[config.mk]
export PLATFORM = ihp-sg13g2
export DESIGN_NAME = ram8_arbiter
export DESIGN_NICKNAME = d
export VERILOG_FILES = /design/src/rtl/ram8_arbiter.sv
export SDC_FILE = /design/constraint.sdc
export NUM_CORES = 1
export LEC_CHECK = 0
export ABC_CLOCK_PERIOD_IN_PS = 1600
export BUFFER_PORTS_ARGS = -buffer_cell sg13g2_buf_2
export CORE_MARGIN = 24
export CORE_UTILIZATION = 30
export CTS_CLUSTER_DIAMETER = 100
export DETAILED_ROUTE_END_ITERATION = 7
export SYNTH_ARGS = -nofsm -noshare
export SYNTH_HDL_FRONTEND = slang
export SYNTH_SLANG_ARGS = --single-unit
[constraint.sdc]
create_clock -name clk -period 1.6 [get_ports clk]
set_clock_uncertainty 0.15 [all_clocks]
set_input_delay 0.08 -clock clk [delete_from_list [all_inputs] [get_ports clk]]
set_output_delay 0.08 -clock clk [all_outputs]
set_load 0.01 [all_outputs]
[src/rtl/ram8_arbiter.sv]
// ram8_arbiter: two-requester round-robin arbiter and zero-fill initialiser for an 8 x WIDTH register RAM.
// Ports: clk, reset (async, active-high), clear (zero-fill request); per requester N: reqN/weN/addrN/wdataN in,
//        ackN/rdataN out; busy during fill; ram_in/ram_load/ram_address drive the RAM, ram_out is its read port.
// Latency: grant in the first eligible cycle, ack and read data one cycle later; requests wait while busy.
module ram8_arbiter #(
  parameter int WIDTH = 16
) (
  input  logic             clk,
  input  logic             reset,
  input  logic             clear,
  input  logic             req0,
  input  logic             we0,
  input  logic [2:0]       addr0,
  input  logic [WIDTH-1:0] wdata0,
  input  logic             req1,
  input  logic             we1,
  input  logic [2:0]       addr1,
  input  logic [WIDTH-1:0] wdata1,
  output logic             ack0,
  output logic [WIDTH-1:0] rdata0,
  output logic             ack1,
  output logic [WIDTH-1:0] rdata1,
  output logic             busy,
  output logic [WIDTH-1:0] ram_in,
  output logic             ram_load,
  output logic [2:0]       ram_address,
  input  logic [WIDTH-1:0] ram_out
);

  localparam logic [0:0] ST_INIT = 1'b0;
  localparam logic [0:0] ST_RUN  = 1'b1;

  logic [0:0] state;
  logic [2:0] cnt;
  logic       last;     // previous winner; the other requester wins a tie
  logic       run_ok;
  logic       elig0;
  logic       elig1;
  logic       grant0;
  logic       grant1;

  assign busy   = (state == ST_INIT);
  // A clear sampled in RUN starts the fill and suppresses any grant in that cycle.
  assign run_ok = (state == ST_RUN) && !clear;

  // The ack cycle masks the request that is still held (or already replaced)
  // by the requester, so each requester gets at most one grant per two cycles.
  assign elig0  = req0 && !ack0;
  assign elig1  = req1 && !ack1;

  assign grant0 = run_ok && elig0 && (!elig1 || last);
  assign grant1 = run_ok && elig1 && (!elig0 || !last);

  // RAM port mux: fill counter during INIT, otherwise the winner (or idle zeros).
  always_comb begin
    ram_load    = 1'b0;
    ram_address = 3'd0;
    ram_in      = '0;
    if (state == ST_INIT) begin
      ram_load    = 1'b1;
      ram_address = cnt;
    end else if (grant0) begin
      ram_load    = we0;
      ram_address = addr0;
      ram_in      = wdata0;
    end else if (grant1) begin
      ram_load    = we1;
      ram_address = addr1;
      ram_in      = wdata1;
    end
  end

  always_ff @(posedge clk or posedge reset) begin
    if (reset) begin
      state  <= ST_INIT;
      cnt    <= 3'd0;
      last   <= 1'b1;
      ack0   <= 1'b0;
      ack1   <= 1'b0;
      rdata0 <= '0;
      rdata1 <= '0;
    end else begin
      ack0 <= grant0;
      ack1 <= grant1;

      if (grant0) begin
        last <= 1'b0;
      end else if (grant1) begin
        last <= 1'b1;
      end

      // ram_out is the combinational read of the granted address; a write
      // grant leaves the requester's read data untouched.
      if (grant0 && !we0) begin
        rdata0 <= ram_out;
      end
      if (grant1 && !we1) begin
        rdata1 <= ram_out;
      end

      if (state == ST_INIT) begin
        cnt <= cnt + 3'd1;
        if (cnt == 3'd7) begin
          state <= ST_RUN;
        end
      end else if (clear) begin
        state <= ST_INIT;
        cnt   <= 3'd0;
      end
    end
  end

endmodule

==> results of run 1 <==
cell type report:
class                   instances  area [µm²]
multi-input cells             100        1203
repair buffers                152        1495
clock buffers                   9       130.6
fillers                       656        5960
flip-flops and latches         39        1912
inverters                      21       119.8
clock inverters                 1       5.443
critical path, delay by kind of cell:
| kind | cells | cell delay (ns) |
|---|---|---|
| AO/OA/AOI/OAI | 1 | 0.05 |
| buffers and inverters | 4 | 0.74 |
| AND/OR/NAND/NOR | 3 | 0.35 |
layout by cell type, fill, tap and decap left out:
cell / instances
nor4_2: 1
buf_4: 9
mux2_2: 6
buf_1: 12
nand3_1: 6
inv_1: 21
buf_2: 121
inv_4: 1
nor2b_2: 1
nand3b_1: 2
a21oi_1: 2
and3_1: 2
nand2b_1: 3
dfrbpq_2: 1
dlygate4sd3_1: 19
nor2b_1: 3
xnor2_1: 1
o21ai_1: 21
nand2_1: 24
dfrbpq_1: 38
or2_1: 1
nand2_2: 1
mux2_1: 26
flip-flops by register name, summed over array words and instances (netlist names):
signal  count
last        1
ack0        1
rdata0     16
ack1        1
state       1
rdata1     16
cnt         3
per-stage QoR:
stage	power [mW]	hold slack, ns
global route	3.610	0.02637
detailed placement	2.994	0.1299
finish	3.436	0.03367
CTS	3.450	0.02948
global placement	2.976	0.1308
floorplan	2.486	0.05910
metal layers:
metal | global-route usage, % | vias to the layer above | share of wire, %
Metal1 | - | 893 | -
Metal2 | 14.12 | 747 | 56
Metal3 | 8.331 | 19 | 43
Metal4 | 0 | 0 | 1.0
Metal5 | 0 | - | 0
path summary, 6_finish.rpt:
path                       startpoint  slack (ns)         end
min in group asynchronous       reset        0.05  rdata0[12]
max reg2reg                     state        0.27   rdata0[7]
max                             clear        0.14   ram_in[7]
max in group asynchronous       reset        0.85   rdata1[5]
min reg2reg                 rdata1[4]        0.17   rdata1[4]
min                               we0        0.03   rdata0[2]
power groups by stage:
| stage | registers (mW) | logic [mW] | clock network (mW) |
|---|---|---|---|
| after floorplan | 2.07 | 0.417 | 0 |
| after global placement | 2.03 | 0.944 | 0 |
| after detailed placement | 2.04 | 0.955 | 0 |
| after CTS | 2.03 | 0.992 | 0.432 |
| after global routing | 2.07 | 1.06 | 0.478 |
| final | 2.03 | 0.979 | 0.429 |
timing repair:
action / 4_1_cts / 5_1_grt
hold buffers: 19 / 0
setup endpoints to repair: 6 / 16
setup buffers: 0 / 2
endpoints found under the hold margin: 37 / 0
resized for setup: 2 / 2
logic make-up after synthesis:
logic type	after synthesis	synth area share (%)
and+or+nand+nor	44	11.49
DFF	39	56.55
muxes	32	17.51
buffers and inverters	29	7.841
AOI/OAI and AO/OA	23	6.176
xor gates and xnor gates	1	0.4296
==> metrics.log, run 1 <==
[metrics] tapcells inserted: 0
[metrics] mean instance size in the synthesized netlist: 20.11 µm²
[metrics] number of synthesized register bits: 39
[metrics] category of the worst setup path capture point: output pin
[metrics] max-fanout violation count: 0
[metrics] peak ir drop on the vdd network: 10750 µV
[metrics] area of placed instances: 4398 µm²
[metrics] fraction of final layout cells sized beyond drive strength 1: 43.79%
[metrics] wire length of the first global-routing pass: 13.72 mm
[metrics] top-level I/O count: 116
[metrics] clock latency reported for the late side of the worst-skew pair: 0.22 ns
[metrics] DR vias/cell: 5.152
[metrics] number of antenna violations at the first check in global routing: 0
[metrics] post-synthesis cell count: 168
[metrics] outcome: finished, final reports clean
[metrics] part of the cycle the worst path needs: 91.46%
[metrics] part of the power in combinational logic: 28.5%
[metrics] die width: 154.1 µm
[metrics] number of inserted diodes: 0
[metrics] slew margin rel.: 91.07%
[metrics] P_int: 2.625 mW
[metrics] dpl ws: 0.2165 ns
[metrics] element type at the critical path start: input pin
[metrics] register area share after synthesis: 56.55%
[metrics] post-layout utilization of the core: 44.95%
[metrics] Num CTS Buffers: 9
[metrics] part of the total power dissipated in sequential elements: 59.0%
[metrics] number of clock sinks: 39
[metrics] largest cells by area after synthesis: dfrbpq_1 (57%), mux2_1 (14%), o21ai_1 (5.6%)
[metrics] post-DR wirelength/cell: 29.53 µm
[metrics] Final TNS setup: 0 ns
[metrics] placed instance count: 291
[metrics] Synth top area share: 56.55%
[metrics] Metal2 wire length: 5.354 mm
[metrics] final routed DRC violation total: 0
[metrics] instance count along the most critical hold path: 3
[metrics] pin count of the biggest net entering global routing: 9
[metrics] commonest register cell after synthesis: dfrbpq_1
[metrics] vias post-DR: 1659
[metrics] number of cells on the worst reg-to-reg path: 5
[metrics] final slew viol count: 0
[metrics] arrival time at the worst endpoint: 1.23 ns
[metrics] Synth Warn #: 1
[metrics] Die Span Y: 154.1 µm
[metrics] number of nets in the final layout: 384
[metrics] CTS clk-pin slew, worst paths: 0.04 ns
[metrics] switching share of total power: 23.59%
[metrics] std cell rows: 27
[metrics] TritonCTS clock tree: built
[metrics] worst path required time: 1.37 ns
[metrics] Clock Power Share: 12.5%
[metrics] number of different library cells in the post-synthesis netlist: 23
[metrics] number of setup violations in the final report: 0
[metrics] All-Layer GR Usage: 5.448%
[metrics] Max Root-Sink Buffers: 2
[metrics] P_leak: 406.2 nW
[metrics] cell type with the largest total area after synthesis: dfrbpq_1
[metrics] Total Routed Length: 9.508 mm
[metrics] unrepaired setup endpoints after global routing: no
[metrics] Detail Route Metal4 WL: 96 µm
[metrics] design area: 4866 µm²
[metrics] Slowest Stage Delay on Critical Path: 0.36 ns
[metrics] number of endpoints with negative hold slack in the final report: 0
[metrics] Hold Path Class: input pin to flop
[metrics] Metal3 WL post-DR: 4.057 mm
[metrics] core box area: 10830 µm²
[metrics] die outline area: 23750 µm²
[metrics] shortest period the worst path allows: 1.463 ns
[metrics] Initial Utilization: 31.20%
[metrics] most repeated cell in the gate-level netlist after synthesis: dfrbpq_1
[metrics] TritonRoute pass-1 iters: 4
[metrics] H-Tree Level Count: 3
[metrics] Worst Setup Path Type: input pin to output pin
[metrics] Sw Pwr: 0.8106 mW
[metrics] count of non-filler cells in the finished layout: 322
[metrics] Commonest cells post-synth: dfrbpq_1 (39), mux2_1 (26), nand2_1 (24), o21ai_1 (21), inv_1 (20)
[metrics] post-synth design cell area: 3378 µm²
[metrics] residual overflow from global routing: 0
[metrics] number of nets produced by synthesis: 229
[metrics] number of global-route vias before repair: 1765
[metrics] most numerous cell on the critical path: buf_2
[metrics] CP max-delay cell: dlygate4sd3_1
[metrics] hpwl dp: 7.806 mm
[metrics] count of nets left with antenna violations after detail routing: 0
[metrics] Root Buffer Master: buf_4
[metrics] First DRT Iteration DRCs: 92
[metrics] area overhead of the layout relative to synthesis: 44.04%
[metrics] crit path cell chain: dlygate4sd3_1, buf_2, nor2b_2, and3_1, buf_1, nand2_1, o21ai_1, buf_2
[metrics] CP max FO: 8
[metrics] Placer Congestion: 0.6009
[metrics] maximum operating frequency: 683.3 MHz
[metrics] slew at the pin closest to its max-slew limit: 0.2238 ns
[metrics] areal power density over the cells: 706.1 nW/µm²
[metrics] Port-buffer cells: 115
[metrics] Max-cap violations: 0
[metrics] Final WS setup: 0.1366 ns
No activity file was read; power rests on OpenSTA's default activity.
==> run 2: changes to the inputs <==
CORE_UTILIZATION = 46   (was 30)
PLACE_DENSITY = 0.82   (was default)
==> metrics.log, run 2 (synthesis gave the netlist of run 1 again) <==
[metrics] post-layout utilization of the core: 68.28% (was 44.95%)
[metrics] Initial Utilization: 47.55% (was 31.20%)
[metrics] residual overflow from global routing: 0 (unchanged)
[metrics] most numerous cell on the critical path: buf_2 (unchanged)
[metrics] post-DR wirelength/cell: 28.41 µm (was 29.53 µm)
[metrics] number of cells on the worst reg-to-reg path: 5 (unchanged)
[metrics] P_leak: 177.8 nW (was 406.2 nW)
[metrics] pin count of the biggest net entering global routing: 9 (unchanged)
[metrics] die outline area: 17880 µm² (was 23750 µm²)
[metrics] Hold WS: 0.05052 ns (was 0.03367 ns)
[metrics] final routed DRC violation total: 0 (unchanged)
[metrics] outcome: finished, final reports clean (unchanged)
[metrics] hpwl dp: 7.700 mm (was 7.806 mm)
[metrics] element type at the critical path start: flop (was input pin)
[metrics] core box area: 7105 µm² (was 10830 µm²)
[metrics] category of the worst setup path capture point: output pin (unchanged)
[metrics] most frequent cells in the layout: buf_2 (127), dfrbpq_1 (38), mux2_1 (26) (was buf_2 (121), dfrbpq_1 (38), mux2_1 (26))
[metrics] Root Buffer Master: buf_4 (unchanged)
[metrics] Worst Setup Path Type: flop to output pin (was input pin to output pin)
[metrics] crit path cell chain: inv_4, nor4_2, buf_2, nand2_2, buf_2, o21ai_1, buf_2 (was dlygate4sd3_1, buf_2, nor2b_2, and3_1, buf_1, nand2_1, o21ai_1, buf_2)
[metrics] number of antenna violations at the first check in global routing: 0 (unchanged)
[metrics] arrival time at the worst endpoint: 1.23 ns (about the same)
[metrics] H-Tree Level Count: 3 (unchanged)
[metrics] Top delay family on crit path: buffers and inverters (unchanged)
[metrics] TritonCTS clock tree: built (unchanged)
[metrics] wire length of the first global-routing pass: 13.11 mm (was 13.72 mm)
[metrics] Max Root-Sink Buffers: 2 (unchanged)
[metrics] vias post-DR: 1656 (was 1659)
[metrics] Slowest Stage Delay on Critical Path: 0.22 ns (was 0.36 ns)
[metrics] Final TNS setup: 0 ns (unchanged)
[metrics] unrepaired setup endpoints after global routing: no (unchanged)
[metrics] shortest period the worst path allows: 1.457 ns (was 1.463 ns)
[metrics] slew at the pin closest to its max-slew limit: 0.2193 ns (was 0.2238 ns)
[metrics] number of nets in the final layout: 383 (was 384)
[metrics] final slew viol count: 0 (unchanged)
[metrics] worst path required time: 1.37 ns (about the same)
[metrics] Max-cap violations: 0 (unchanged)
[metrics] instance count along the most critical hold path: 3 (unchanged)
[metrics] CP max-delay cell: dfrbpq_2 (was dlygate4sd3_1)
[metrics] top-level I/O count: 116 (unchanged)
[metrics] max-fanout violation count: 0 (unchanged)
[metrics] Num CTS Buffers: 9 (unchanged)
[metrics] number of inserted diodes: 0 (unchanged)
[metrics] Hold Path Class: input pin to flop (unchanged)
[metrics] number of endpoints with negative hold slack in the final report: 0 (unchanged)
[metrics] areal power density over the cells: 706.4 nW/µm² (was 706.1 nW/µm²)
[metrics] most common cell after layout, fill and taps aside: buf_2 (unchanged)
[metrics] number of clock sinks: 39 (unchanged)
[metrics] Die Span Y: 133.7 µm (was 154.1 µm)
[metrics] Total Routed Length: 9.120 mm (was 9.508 mm)
[metrics] total number of cells along the worst setup path: 7 (was 8)
[metrics] number of filler cells placed in the layout: 343 (was 656)
[metrics] TritonRoute pass-1 iters: 4 (unchanged)
[metrics] fraction of final layout cells sized beyond drive strength 1: 45.79% (was 43.79%)
[metrics] number of global-route vias before repair: 1734 (was 1765)
[metrics] std cell rows: 22 (was 27)
[metrics] area of placed instances: 4404 µm² (was 4398 µm²)
[metrics] part of the cycle the worst path needs: 91.09% (was 91.46%)
[metrics] area overhead of the layout relative to synthesis: 43.61% (was 44.04%)
[metrics] All-Layer GR Usage: 6.969% (was 5.448%)
[metrics] DR vias/cell: 5.159 (was 5.152)
[metrics] count of nets left with antenna violations after detail routing: 0 (unchanged)
[metrics] biggest registers after layout: rdata0 (16), rdata1 (16), cnt (3) (unchanged)
[metrics] maximum operating frequency: 686.2 MHz (was 683.3 MHz)
[metrics] Final Total Pwr: 3.427 mW (was 3.436 mW)
[metrics] First DRT Iteration DRCs: 103 (was 92)
[metrics] CTS clk-pin slew, worst paths: 0.04 ns (about the same)
[metrics] Port-buffer cells: 115 (unchanged)
[metrics] Placer Congestion: 0.5315 (was 0.6009)
[metrics] number of setup violations in the final report: 0 (unchanged)
[metrics] design area: 4852 µm² (was 4866 µm²)
[metrics] combined buffer and inverter count along the critical path: 4 (unchanged)
[metrics] peak ir drop on the vdd network: 6926 µV (was 10750 µV)
[metrics] slew margin rel.: 91.25% (was 91.07%)
[metrics] CP max FO: 8 (unchanged)
[metrics] die width: 133.7 µm (was 154.1 µm)
[metrics] tapcells inserted: 0 (unchanged)
[metrics] clock latency reported for the late side of the worst-skew pair: 0.22 ns (about the same)
==> run 2: changes by cell type in the layout (fill, tap and decap cells not counted), sizes merged <==
cell         before  now
dlygate4sd3      19   17
buf             142  143
==> run 2: what timing repair did <==
action / in CTS / in global routing
setup endpoints to repair: 4 / 17
hold buffers: 17 / 0
gates resized for setup: 2 / 5
setup buffers: 0 / 3
hold endpoints to repair: 36 / 0
==> run 2: worst register-to-register path: stages (launching register included) <==
cell,delay (ns)
dfrbpq_2,0.22
inv_4,0.05
nor4_2,0.17
and3_1,0.22
buf_2,0.18
mux2_1,0.20
==> run 2: layout make-up <==
| cell class | count | area, µm² | share of cell area [%] |
|---|---|---|---|
| Clock buffer | 9 | 130.6 | 2.693 |
| Inverter | 21 | 119.8 | 2.468 |
| Multi-Input combinational cell | 100 | 1203 | 24.79 |
| Clock inverter | 1 | 5.443 | 0.1122 |
| Timing Repair Buffer | 151 | 1481 | 30.52 |
| Sequential cell | 39 | 1912 | 39.42 |
==> run 2: stage by stage <==
step / setup slack [ns] / instances
global route: 0.01022 / 321
detailed placement: 0.2335 / 291
CTS: 0.01863 / 318
global placement: 0.2592 / 291
finish: 0.1426 / 321
floorplan: 0.3069 / 168
==> run 2: power breakdown <==
part	switching [mW]	internal, mW
combinational	0.437	0.554
clock	0.201	0.208
sequential	0.162	1.87
total	0.800	2.63
==> run 2: routing by layer <==
layer | GRT usage, % | up-vias | wire (µm)
Metal5 | 0 | - | 0
Metal4 | 0 | 0 | 194
Metal3 | 7.858 | 32 | 2749
Metal2 | 21.75 | 730 | 6176
Metal1 | - | 894 | -
==> run 2: path summary, 6_finish.rpt <==
kind                        start         end  slack [ns]
max in group asynchronous   reset  rdata1[14]        0.87
hold reg to reg            cnt[2]      cnt[2]        0.17
min in group asynchronous   reset  rdata1[11]        0.06
setup reg to reg            state   rdata1[9]        0.29
hold / removal                we0  rdata0[14]        0.05
setup / recovery            state   ram_in[5]        0.14
